File: config.mk
export PLATFORM = ihp-sg13g2
export DESIGN_NAME = decl_sched
export DESIGN_NICKNAME = d
export VERILOG_FILES = /design/src/rtl/decl_sched.sv
export SDC_FILE = /design/constraint.sdc
export NUM_CORES = 1
export LEC_CHECK = 0
export BUFFER_PORTS_ARGS = -buffer_cell sg13g2_buf_2
export CORE_MARGIN = 20
export CORE_UTILIZATION = 40
export DETAILED_ROUTE_END_ITERATION = 8
export HOLD_SLACK_MARGIN = 0.15
export PLACE_DENSITY_LB_ADDON = 0.25
export REMOVE_ABC_BUFFERS = 1
export SYNTH_ARGS = -nofsm -noshare
export SYNTH_HDL_FRONTEND = slang
export SYNTH_SLANG_ARGS = --single-unit
File: constraint.sdc
create_clock -name clk -period 3.51 [get_ports clk]
set_input_delay 1.053 -clock clk [delete_from_list [all_inputs] [get_ports clk]]
set_output_delay 1.053 -clock clk [all_outputs]
set_load 0.02 [all_outputs]
File: src/rtl/decl_sched.sv
// Two-port statement scheduler: buffers ';'-terminated statements per requester and
// replays them round-robin into the shared declaration checker. Macro DECL_SCHED_STATS_EN builds the verdict counters.
module decl_sched #(
  parameter int DEPTH = 16,
  parameter int CNT_W = 8
) (
  input  logic             clk,
  input  logic             reset,
  input  logic             req0_valid,
  input  logic [7:0]       req0_char,
  output logic             req0_ready,
  input  logic             req1_valid,
  input  logic [7:0]       req1_char,
  output logic             req1_ready,
  output logic             resp0_valid,
  output logic             resp0_ok,
  output logic             resp0_ovf,
  output logic             resp1_valid,
  output logic             resp1_ok,
  output logic             resp1_ovf,
  output logic             chk_reset,
  output logic [7:0]       chk_in,
  input  logic             chk_out,
  output logic [CNT_W-1:0] ok_cnt,
  output logic [CNT_W-1:0] bad_cnt
);
  localparam int AW = $clog2(DEPTH);
  localparam int CW = AW + 1;
  localparam logic [CW-1:0] LAST = CW'(DEPTH - 1);
  localparam logic [7:0] SEMI = 8'h3B;

  typedef enum logic [1:0] {IDLE, CLR, SEND, VERD} state_t;
  state_t state;

  logic [1:0]          in_valid, pend, ovf, clr;
  logic [1:0][7:0]     in_char, rd_data;
  logic [1:0][CW-1:0]  cnt;
  logic                gnt, last, pick, ok_now;
  logic [AW-1:0]       idx, rd_addr;

  assign in_valid   = {req1_valid, req0_valid};
  assign in_char    = {req1_char, req0_char};
  assign req0_ready = !pend[0];
  assign req1_ready = !pend[1];
  assign clr        = (state == VERD) ? (gnt ? 2'b10 : 2'b01) : 2'b00;
  assign pick       = (&pend) ? !last : pend[1];
  assign ok_now     = chk_out & !ovf[gnt];
  // Read address runs one entry ahead so the registered read lines up with idx.
  assign rd_addr    = (state == SEND) ? idx + AW'(1) : '0;
  assign chk_in     = (state == SEND) ? rd_data[gnt] : 8'h00;

  genvar gi;
  generate
    for (gi = 0; gi < 2; gi++) begin : g_req
      logic [7:0]    mem [DEPTH];
      logic [7:0]    rd_q;
      logic [CW-1:0] cnt_q;
      logic          ovf_q, pend_q, acc, semi, wr;

      assign acc  = in_valid[gi] && !pend_q;
      assign semi = (in_char[gi] == SEMI);
      assign wr   = acc && !ovf_q && ((cnt_q < LAST) || (semi && cnt_q == LAST));

      always_ff @(posedge clk or posedge reset) begin
        if (reset) begin
          cnt_q  <= '0;
          ovf_q  <= 1'b0;
          pend_q <= 1'b0;
        end else if (clr[gi]) begin
          cnt_q  <= '0;
          ovf_q  <= 1'b0;
          pend_q <= 1'b0;
        end else if (acc) begin
          if (wr) cnt_q <= cnt_q + CW'(1);
          else if (!ovf_q) ovf_q <= 1'b1;
          if (semi) pend_q <= 1'b1;
        end
      end

      always_ff @(posedge clk) begin
        if (wr) mem[cnt_q[AW-1:0]] <= in_char[gi];
        rd_q <= mem[rd_addr];
      end

      assign cnt[gi]     = cnt_q;
      assign ovf[gi]     = ovf_q;
      assign pend[gi]    = pend_q;
      assign rd_data[gi] = rd_q;
    end
  endgenerate

  always_ff @(posedge clk or posedge reset) begin
    if (reset) begin
      state       <= IDLE;
      last        <= 1'b1;
      gnt         <= 1'b0;
      idx         <= '0;
      chk_reset   <= 1'b1;
      resp0_valid <= 1'b0;
      resp0_ok    <= 1'b0;
      resp0_ovf   <= 1'b0;
      resp1_valid <= 1'b0;
      resp1_ok    <= 1'b0;
      resp1_ovf   <= 1'b0;
    end else begin
      chk_reset   <= 1'b0;
      resp0_valid <= 1'b0;
      resp1_valid <= 1'b0;
      case (state)
        IDLE: if (|pend) begin
          gnt  <= pick;
          last <= pick;
          // An overflowed statement is never replayed; the checker stays untouched.
          if (ovf[pick]) state <= VERD;
          else begin
            state     <= CLR;
            chk_reset <= 1'b1;
          end
        end
        CLR: begin
          idx   <= '0;
          state <= SEND;
        end
        SEND: begin
          if (CW'(idx) + CW'(1) == cnt[gnt]) state <= VERD;
          else idx <= idx + AW'(1);
        end
        VERD: begin
          if (gnt) {resp1_valid, resp1_ok, resp1_ovf} <= {1'b1, ok_now, ovf[1]};
          else     {resp0_valid, resp0_ok, resp0_ovf} <= {1'b1, ok_now, ovf[0]};
          state <= IDLE;
        end
        default: state <= IDLE;
      endcase
    end
  end

`ifdef DECL_SCHED_STATS_EN
  logic [CNT_W-1:0] ok_q, bad_q;
  always_ff @(posedge clk or posedge reset) begin
    if (reset) begin
      ok_q  <= '0;
      bad_q <= '0;
    end else if (state == VERD) begin
      if (ok_now) begin
        if (ok_q != '1) ok_q <= ok_q + CNT_W'(1);
      end else if (bad_q != '1) begin
        bad_q <= bad_q + CNT_W'(1);
      end
    end
  end
  assign ok_cnt  = ok_q;
  assign bad_cnt = bad_q;
`else
  assign ok_cnt  = '0;
  assign bad_cnt = '0;
`endif
endmodule

==> summary.md, run 1 <==
| Metric | Value |
|---|---|
| Commonest non-fill, non-tap cell in the layout | dfrbpq_1 |
| Register area | 14700 µm² |
| Layout net count | 1668 |
| DP HPWL | 42700 µm |
| Crit-path slowest cell | dfrbpq_1 |
| First-pass GRT wire length | 82900 µm |
| Synth unique cells | 39 |
| H-tree depth | 3 |
| # DRC | 0 |
| CP endpoint kind | output pin |
| Worst path cell trace | buf_1 > buf_1 > nand2_1 > a21oi_1 > buf_2 |
| Gpl congestion | 0.468 |
| Sequential share of the synthesized area | 0.545 |
| Final core utilization | 0.462 |
| Slowest stage delay, CP | 0.23 ns |
| Fin area | 30800 µm² |
| Max-fanout violation count | 0 |
| Setup TNS | 0 ns |
| Cell row count | 68 |
| # diodes | 0 |
| Worst Path Max Fanout | 8 |
| Max Root-Sink Buffers | 3 |
| Period minus WS final | 2.39 ns |
| RSZ-0062 raised after global routing | false |
| Number of hold buffers added after CTS | 0 |
| Most used cell, CP | buf_1 |
| Detailed Route WL | 56000 µm |
| Initial core utilization | 0.405 |
| WP buf/inv | 3 |
| # resized after CTS | 0 |
| Post-Syn Instances | 1314 |
| Clock-pin slew on the worst setup and hold paths | 0.03 ns |
| Fillers | 3830 |
| CTS tree | built |
| Die footprint | 90000 µm² |
| Period utilisation layout | 0.681 |
| Postcts setup bufs | 0 |
| Layout cell share with drive strength beyond 1 | 0.0655 |
| Hold crit path type | register to register |
| Multi-input logic area | 10600 µm² |
| Die Ht | 300 µm |
| Vias per cell | 6.17 |
| Hold Fails Final Rpt | 0 |
| Critical path type | register to output pin |
| Synth-to-layout area growth | 14.0% |
| Final Slew Violations | 0 |
| Status | complete, no violations |
| Worst-skew pair later-pin latency | 0.31 ns |
| TritonCTS Buffers | 47 |
| Initial DRC Count | 533 |
| Leakage | 2420 nW |
| CP Launch Type | register |
| Total track usage | 0.0814 |
| Routed Antenna Nets | 0 |
| Placed Instance Area | 28800 µm² |
| Commonest non-fill, non-tap cells in the layout | dfrbpq_1 (301), mux2_1 (280), tiehi (272), buf_1 (113), o21ai_1 (93) |
| CTS root buf | buf_8 |
| Overflow after GRT | 0 |
| CTS Sinks | 301 |
| Initial antenna violation count | 0 |
| Synthesis-stage register bit count | 301 |
| Cell family with most CP delay | buffers and inverters |
| Peak supply drop | 4.85 mV |
| Max-cap violation count | 0 |
| Post-synthesis area per instance | 20.6 µm² |
| Finished Layout Cells | 1648 |
| # setup viols final | 0 |
| Yosys warns | 1 |
| Vias | 10.2k |
| Max-Slew Margin vs Limit | 0.655 |
| Worst path arrival time | 1.34 ns |
| I/O Buffers | 37 |
| Cell Area, Synth | 27100 µm² |
| IO Pins | 54 |
| Largest net degree at the start of global routing | 9 |
| Slew @ Worst Pin | 0.866 ns |
| Wire per inst | 34.0 µm |
| Well tap count | 0 |
| Dpl cells | 1598 |
| Die Span X | 300 µm |
| Worst Skew | 0.00960 ns |
| Req. time, crit path | 2.46 ns |
| Max frequency | 0.419 GHz |
| Vias in the first global route | 10.8k |
| Drt pass-1 iters | 4 |
| Floorplan Core Area | 66700 µm² |
| PD cells | 372 nW/µm² |
-- synth_stat cells --
cell | n | share of area
dfrbpq_1 | 301 | 0.55
mux2_1 | 280 | 0.19
o21ai_1 | 93 | 0.031
buf_1 | 80 | 0.021
nand2_1 | 66 | 0.018
a21oi_1 | 58 | 0.019
nand3_1 | 55 | 0.018
nand2b_1 | 53 | 0.018
buf_2 | 40 | 0.013
nor2_1 | 40 | 0.011
a221oi_1 | 27 | 0.014
buf_4 | 25 | 0.013
inv_1 | 23 | 0.0046
and2_1 | 21 | 0.0070
nor2b_1 | 16 | 0.0054
nand4_1 | 13 | 0.0052
nor3_1 | 12 | 0.0040
or2_1 | 12 | 0.0040
a22oi_1 | 11 | 0.0044
nand3b_1 | 10 | 0.0047
mux4_1 | 9 | 0.013
xnor2_1 | 9 | 0.0048
nor3_2 | 8 | 0.0048
nor4_1 | 8 | 0.0032
a21o_1 | 7 | 0.0033
buf_8 | 6 | 0.0052
and3_1 | 5 | 0.0023
and4_1 | 4 | 0.0021
inv_2 | 4 | 0.0011
or4_1 | 4 | 0.0021
nand2_2 | 3 | 0.0012
nor2_2 | 2 | 0.00080
nor4_2 | 2 | 0.0016
xor2_1 | 2 | 0.0011
and3_2 | 1 | 0.00047
buf_16 | 1 | 0.0017
nand2b_2 | 1 | 0.00054
tiehi | 1 | 0.00027
tielo | 1 | 0.00027
-- path summary, 6_finish.rpt --
path,start,end,slack (ns),cells past startpoint
min in group asynchronous,reset,resp1_valid$_DFF_PP0_,1.03,2
max reg2reg,idx[0]$_DFFE_PP0P_,g_req[0].rd_q[7]$_DFF_P_,1.13,9
min reg2reg,g_req[0].mem[15][7]$_DFFE_PP_,g_req[0].mem[15][7]$_DFFE_PP_,0.27,1
max,gnt$_DFFE_PP0P_,chk_in[1],1.12,5
max in group asynchronous,reset,idx[2]$_DFFE_PP0P_,1.95,4
min,g_req[0].mem[15][7]$_DFFE_PP_,g_req[0].mem[15][7]$_DFFE_PP_,0.27,1
-- flip-flops by register name (all words and copies together), names as in the netlist, 2 cells and up --
signal        cells
g_req.rd_q       16
g_req.mem       256
g_req.ovf_q       2
state             2
g_req.cnt_q      10
idx               4
g_req.pend_q      2
-- final cells by class --
class,instances,area share
repair buffers,150,0.0375
multi-input cells,832,0.345
inverters,27,0.00500
clock buffers,50,0.0665
flip-flops and latches,301,0.478
tie cells,288,0.0678
-- through the flow --
stage | hold WS (ns) | total power [mW] | worst slack (ns)
2_1_floorplan | 0.254 | 7.46 | 0.378
3_3_place_gp | 0.267 | 8.62 | 0.932
3_5_place_dp | 0.268 | 8.64 | 0.868
4_1_cts | 0.278 | 11.5 | 1.06
5_1_grt | 0.288 | 12.0 | 0.967
6_report | 0.275 | 11.5 | 1.12
-- report_power, final --
part | total, mW | internal [mW] | switching (mW)
clock | 2.87 | 1.86 | 1.01
sequential | 5.59 | 5.37 | 0.216
combinational | 3.03 | 1.14 | 1.90
-- per-layer routing --
metal   vias to the layer above  routed length (µm)  GRT usage
Metal1                     5208                   -          -
Metal2                     4728               29300      0.198
Metal3                      220               25100      0.133
Metal4                        7                1500    0.00124
Metal5                        -                  32          0
-- kinds of logic (layout without fill, tap and decap cells) --
family	after synthesis	after routing	synth area share
other	2	288	0.000537
and+or+nand+nor	336	336	0.114
xor gates and xnor gates	11	11	0.00590
muxes	289	289	0.200
DFF	301	301	0.545
AOI/OAI and AO/OA	196	196	0.0728
buffers and inverters	179	227	0.0609
Note: power is estimated with default switching activity, not from simulation.
==> run 2: changes to the inputs <==
Settings changed: ABC_AREA set to 1.
Clock period 3.51 ns to 2.4 ns, I/O delays scaled along.
==> summary.md, run 2 <==
| Metric | Value |
|---|---|
| IO Pins | 54 (unchanged) |
| Max-cap violation count | 0 (unchanged) |
| Final core utilization | 0.474 (+0.0118) |
| Max Root-Sink Buffers | 3 (unchanged) |
| Peak supply drop | 27.0 mV (+460%) |
| Die Span X | 302 µm (+0.74%) |
| Worst path arrival time | 1.45 ns (+0.11 ns) |
| WL Metal2 | 31000 µm (+5.8%) |
| Place WS | 0.0951 ns (-0.773 ns) |
| WHS | 0.276 ns (+0.000971 ns) |
| Synth top area share | 0.536 (-0.00921) |
| Max-fanout violation count | 0 (unchanged) |
| Synthesis-stage register bit count | 301 (unchanged) |
| Vias per cell | 5.61 (-9.0%) |
| Final Slew Violations | 0 (unchanged) |
| Fin area | 31900 µm² (+3.5%) |
| Vias | 12.5k (+23%) |
| Leakage | 2360 nW (-2.4%) |
| Hold Fails Final Rpt | 0 (unchanged) |
| H-tree depth | 3 (unchanged) |
| Die footprint | 91400 µm² (+1.5%) |
| Top_reg_cell synth | dfrbpq_1 |
| Largest cells by area after synthesis | dfrbpq_1 (54%), nand2_1 (13%), o21ai_1 (7.7%) |
| Routed wl Metal3 | 25400 µm (+1.2%) |
| Max frequency | 0.460 GHz |
| TritonCTS Buffers | 47 (unchanged) |
| Critical path type | register to output pin |
| First-pass GRT wire length | 88000 µm (+6.1%) |
| Period minus WS final | 2.17 ns |
| Req. time, crit path | 1.68 ns (-0.78 ns) |
| Sequential share of the synthesized area | 0.536 (-0.00921) |
| I/O Buffers | 37 (unchanged) |
| Hold crit path type | register to register |
| Setup TNS | 0 ns (unchanged) |
| Max reg flops | 256 (unchanged) |
| Initial antenna violation count | 0 (unchanged) |
| Slew @ Worst Pin | 0.528 ns (-0.338 ns) |
| Commonest non-fill, non-tap cell in the layout | nand2_1 |
| Synth-to-layout area growth | 16.0% |
| Synth unique cells | 33 (-15%) |
| Finished Layout Cells | 2230 (+35%) |
| # DRC | 0 (unchanged) |
| DP HPWL | 45000 µm (+5.4%) |
| Floorplan Core Area | 67400 µm² (+0.92%) |
| # diodes | 0 (unchanged) |
| # setup viols final | 0 (unchanged) |
| Metal4 routed WL | 1700 µm (+14%) |
| Layout cell share with drive strength beyond 1 | 0.0726 (+0.00711) |
| Top-count cell post-synth | nand2_1 |
| Commonest non-fill, non-tap cells in the layout | nand2_1 (509), dfrbpq_1 (301), tiehi (272), o21ai_1 (233), nand3_1 (199) |
| Post-synthesis area per instance | 15.2 µm² (-26%) |
| Tot Pwr | 18.9 mW (+64%) |
| CTS Sinks | 301 (unchanged) |
| Cell Area, Synth | 27500 µm² (+1.7%) |
| Placed Instance Area | 29900 µm² (+3.7%) |
| Worst-skew pair later-pin latency | 0.31 ns (about the same) |
| RSZ-0062 raised after global routing | false |
| Drt pass-1 iters | 4 (unchanged) |
| Dpl cells | 2180 (+36%) |
| CTS root buf | buf_8 |
| Max-Slew Margin vs Limit | 0.789 (+0.135) |
| Total track usage | 0.0831 (+0.00168) |
| Synth cell count leaders | nand2_1 (509), dfrbpq_1 (301), o21ai_1 (233), nand3_1 (199), nor2_1 (93) |
| Overflow after GRT | 0 (unchanged) |
| Wire per inst | 26.1 µm (-23%) |
| Die Ht | 302 µm (+0.74%) |
| PD cells | 591 nW/µm² (+59%) |
| Period utilisation layout | 0.905 |
| Status | complete, no violations |
| Initial core utilization | 0.409 (+0.00318) |
| Clock-pin slew on the worst setup and hold paths | 0.03 ns (about the same) |
| Largest net degree at the start of global routing | 9 (unchanged) |
| Synth area leader | dfrbpq_1 |
| Yosys warns | 1 (unchanged) |
| PnR worst setup slack | 0.228 ns (-0.893 ns) |
| CTS tree | built |
| Well tap count | 0 (unchanged) |
| CP endpoint kind | output pin |
| Layout net count | 2250 (+35%) |
| Number of hold buffers added after CTS | 0 (unchanged) |
| CP Launch Type | register |
| Postcts setup bufs | 0 (unchanged) |
| Worst Skew | 0.00687 ns (-0.00274 ns) |
| Vias in the first global route | 12.5k (+16%) |
| Detailed Route WL | 58300 µm (+4.1%) |
| Post-Syn Instances | 1810 (+38%) |
| Worst Path Max Fanout | 7 (-1) |
| Initial DRC Count | 581 (+9.0%) |
| Cell row count | 68 (unchanged) |
| Routed Antenna Nets | 0 (unchanged) |
| Gpl congestion | 0.482 (+3.0%) |
## run 2: layer usage
layer / up-vias / track usage / share of wire
Metal4: 4 / 0.00155 / 0.029
Metal1: 6626 / - / -
Metal2: 5638 / 0.205 / 0.53
Metal3: 253 / 0.132 / 0.44
Metal5: - / 0.000720 / 0.0022
## run 2: cell families after synthesis
logic type | count (synthesis) | share of synthesized area
xor+xnor | 4 | 0.00211
buf+inv | 240 | 0.0798
compound gates | 295 | 0.0980
simple gates | 967 | 0.283
other cells | 2 | 0.000527
mux | 1 | 0.000659
flops | 301 | 0.536
## run 2: area by class of cell
type	count	area, µm²
tie	288	2090
clock buffer	50	2050
timing repair buffer	230	1900
inverter	94	575
multi-input combinational	1267	10600
sequential	301	14700
fill	4035	35400
## run 2: path summary, 6_finish.rpt
path | start | end | slack (ns) | depth (start not counted)
max in group asynchronous | reset | g_req[0].ovf_q$_DFFE_PP0P_ | 1.26 | 4
min reg2reg | g_req[0].mem[15][7]$_DFFE_PP_ | g_req[0].mem[15][7]$_DFFE_PP_ | 0.28 | 2
min in group asynchronous | reset | resp1_valid$_DFF_PP0_ | 0.71 | 2
max reg2reg | state[1]$_DFFE_PP0P_ | g_req[0].rd_q[3]$_DFF_P_ | 0.44 | 11
min | g_req[0].mem[15][7]$_DFFE_PP_ | g_req[0].mem[15][7]$_DFFE_PP_ | 0.28 | 2
max | state[1]$_DFFE_PP0P_ | chk_in[4] | 0.23 | 7
## run 2: worst max-delay path, cell delays in order, from the launching register on
cell and delay (ns):
dfrbpq_1 0.23, inv_1 0.07, nor2_2 0.12, buf_2 0.16, buf_1 0.17, o21ai_1 0.07
a21oi_1 0.16, buf_2 0.15
## run 2: where the power goes
| part | total [mW] | switching [mW] | internal, mW |
|---|---|---|---|
| Combinational | 5.50 | 3.62 | 1.88 |
| Sequential | 9.15 | 0.482 | 8.67 |
| Clock | 4.23 | 1.51 | 2.72 |
| Total | 18.9 | 5.61 | 13.3 |
## run 2: repair_timing
item,in CTS,in global routing
setup endpoints to repair,0,4
gates resized for setup,0,2
hold endpoints to repair,0,0
==> run 3: changes to the inputs <==
--- a/config.mk
+++ b/config.mk
@@ -11,2 +11,3 @@
 export CORE_UTILIZATION = 40
+export CTS_CLUSTER_SIZE = 5
 export DETAILED_ROUTE_END_ITERATION = 8
==> constraint.sdc (replaced) <==
create_clock -name clk -period 2.4 [get_ports clk]
set_input_delay 0.24 -clock clk [delete_from_list [all_inputs] [get_ports clk]]
set_output_delay 0.24 -clock clk [all_outputs]
set_load 0.02 [all_outputs]
==> summary.md, run 3 (same netlist as run 2, synthesis figures left out) <==
| Metric | Value |
|---|---|
| Status | finished, violations left |
| Violated checks | max-fanout violations |
| Detailed Route WL | 59000 µm (+1.2%) |
| Period utilisation layout | 0.931 (+0.0265) |
| CTS root buf | buf_8 |
| Largest net degree at the start of global routing | 17 (+8) |
| Layout cell share with drive strength beyond 1 | 0.0784 (+0.00578) |
| Die Ht | 302 µm (unchanged) |
| Place WS | 0.136 ns (+0.0405 ns) |
| Slew @ Worst Pin | 0.704 ns (+0.176 ns) |
| Sw frac | 0.279 (-0.0177) |
| Max-cap violation count | 0 (unchanged) |
| Vias per cell | 5.67 (+0.93%) |
| CP endpoint kind | register |
| R2R Setup Slk | 0.28 ns (-0.16 ns) |
| Max-fanout violation count | 1 (+1) |
| Max-Slew Margin vs Limit | 0.719 (-0.0703) |
| RSZ-0062 raised after global routing | false |
| Commonest non-fill, non-tap cells in the layout | nand2_1 (509), dfrbpq_1 (301), tiehi (272), o21ai_1 (233), nand3_1 (199) |
| Critical path type | input pin to register |
| Int Pwr | 15.4 mW (+16%) |
| Hold crit path type | input pin to asynchronous set/reset pin |
| Gpl congestion | 0.483 (+0.23%) |
| Setup TNS | 0 ns (unchanged) |
| Logic pwr share | 0.254 (-0.037) |
| Vias in the first global route | 13.1k (+4.5%) |
| Synth-to-layout area growth | 21.6% |
| # DRC | 0 (unchanged) |
| Finished Layout Cells | 2257 (+1.2%) |
| Initial DRC Count | 690 (+19%) |
| Reg-to-Reg Start | g_req[1].pend_q$_DFFE_PP0P_ |
| Max frequency | 0.447 GHz (-2.8%) |
| Clock power share | 0.317 (+0.093) |
| Clock-pin slew on the worst setup and hold paths | 0.02 ns (about the same) |
| # diodes | 0 (unchanged) |
| Period minus WS final | 2.24 ns (+0.0636 ns) |
| Max reg flops | 256 (unchanged) |
| DP HPWL | 44800 µm (-0.44%) |
| I/O Buffers | 37 (unchanged) |
| IO Pins | 54 (unchanged) |
| R2r worst-path depth | 11 (unchanged) |
| Leakage | 2300 nW (-2.4%) |
| Cell row count | 68 (unchanged) |
| PnR worst setup slack | 0.165 ns (-0.0636 ns) |
| First-pass GRT wire length | 89600 µm (+1.8%) |
| Max Root-Sink Buffers | 3 (unchanged) |
| CTS tree | built |
| Initial core utilization | 0.409 (unchanged) |
| TritonCTS Buffers | 78 (+66%) |
| # resized after CTS | 0 (unchanged) |
| Worst path arrival time | 2.50 ns (+1.05 ns) |
| Die footprint | 91400 µm² (unchanged) |
| CTS Sinks | 301 (unchanged) |
| Final Slew Violations | 0 (unchanged) |
| Total track usage | 0.0847 (+0.00165) |
| Commonest non-fill, non-tap cell in the layout | nand2_1 |
| Overflow after GRT | 0 (unchanged) |
| PD cells | 640 nW/µm² (+8.2%) |
| Peak supply drop | 14.5 mV (-46%) |
| Reg power frac | 0.429 (-0.056) |
| # setup viols final | 0 (unchanged) |
| Postcts setup bufs | 0 (unchanged) |
| Layout net count | 2275 (+1.1%) |
| CP Capture Point | g_req[1].mem[5][5]$_DFFE_PP_ |
| Die Span X | 302 µm (unchanged) |
| Wire per inst | 26.1 µm (about the same) |
| Worst Path Max Fanout | 8 (+1) |
| Drt pass-1 iters | 4 (unchanged) |
| R2r endpoint | g_req[1].mem[5][5]$_DFFE_PP_ |
| Fillers | 3929 (-2.6%) |
| H-tree depth | 4 (+1) |
| Worst-skew pair later-pin latency | 0.39 ns (+0.08 ns) |
| Routed Antenna Nets | 0 (unchanged) |
| Initial antenna violation count | 0 (unchanged) |
| Dpl cells | 2166 (-0.64%) |
| Worst Setup SP | req1_char[0] |
| Vias | 12.8k (+2.1%) |
| Req. time, crit path | 2.67 ns (+0.99 ns) |
| Sw power | 5.98 mW (+6.7%) |
| Worst Skew | 0.00601 ns (-0.000858 ns) |
| Well tap count | 0 (unchanged) |
| CP Launch Type | input pin |
| Floorplan Core Area | 67400 µm² (unchanged) |
| Hold Fails Final Rpt | 0 (unchanged) |
run 3: cell types whose count changed in the layout (fill, tap and decap cells not counted), sizes merged:
cell,delta
buf,+18
dlygate4sd3,+8
inv,+1
run 3: layout make-up:
class	instances	area, µm²	area share
flip-flops and latches	301	14700	0.441
multi-input cells	1267	10600	0.316
clock buffers	82	3680	0.110
tie cells	288	2090	0.0625
repair buffers	224	1810	0.0542
inverters	94	575	0.0172
clock inverters	1	5.44	0.000163
run 3: critical path, stage by stage:
cell and delay, ns:
dlygate4sd3_1 0.35, buf_2 0.14, inv_4 0.08, nor3_2 0.11, nand3_1 0.27, nand2_2 0.08, nand2_2 0.08, nor3_1 0.56
buf_1 0.26, buf_1 0.18, nand3_1 0.11, nand2_1 0.05
run 3: how the worst min path moves through the flow:
stage / from / to / slack [ns] / cells after the start
global route: reset / resp1_valid$_DFF_PP0_ / 0.17 / 2
global placement: g_req[0].mem[15][7]$_DFFE_PP_ / g_req[0].mem[15][7]$_DFFE_PP_ / 0.27 / 2
detailed placement: g_req[0].mem[15][2]$_DFFE_PP_ / g_req[0].mem[15][2]$_DFFE_PP_ / 0.27 / 1
floorplan: g_req[0].mem[15][6]$_DFFE_PP_ / g_req[0].mem[15][6]$_DFFE_PP_ / 0.25 / 2
finish: reset / gnt$_DFFE_PP0P_ / 0.20 / 2
CTS: reset / resp1_valid$_DFF_PP0_ / 0.16 / 2
run 3: power by group through the flow:
stage	clock [mW]	combinational, mW	sequential, mW
after floorplan	0	3.41	9.07
after global placement	0	5.35	9.21
after detailed placement	0	5.37	9.23
after CTS	6.83	5.41	9.19
after global routing	7.05	6.09	9.28
final	6.80	5.43	9.18
run 3: per-layer routing:
metal   share of wire  wire length, µm  vias to the layer above  global-route usage
Metal2           0.52            30900                     5866               0.207
Metal1              -                -                     6678                   -
Metal4          0.033             1950                        2             0.00178
Metal3           0.44            26200                      244               0.137
Metal5       0.000051                3                        -                   0
run 3: repair_timing:
item / in CTS / in global routing
setup endpoints to repair: 0 / 0
hold buffers: 8 / 0
endpoints found under the hold margin: 37 / 0
run 3: through the flow:
step	power [mW]	util	instance area [µm²]	hold WS (ns)
finish	21.4	0.497	33500	0.199
global route	22.4	0.497	33500	0.169
detailed placement	14.6	0.440	29700	0.268
global placement	14.6	0.440	29700	0.268
floorplan	12.5	-	28000	0.255
CTS	21.4	0.497	33500	0.159
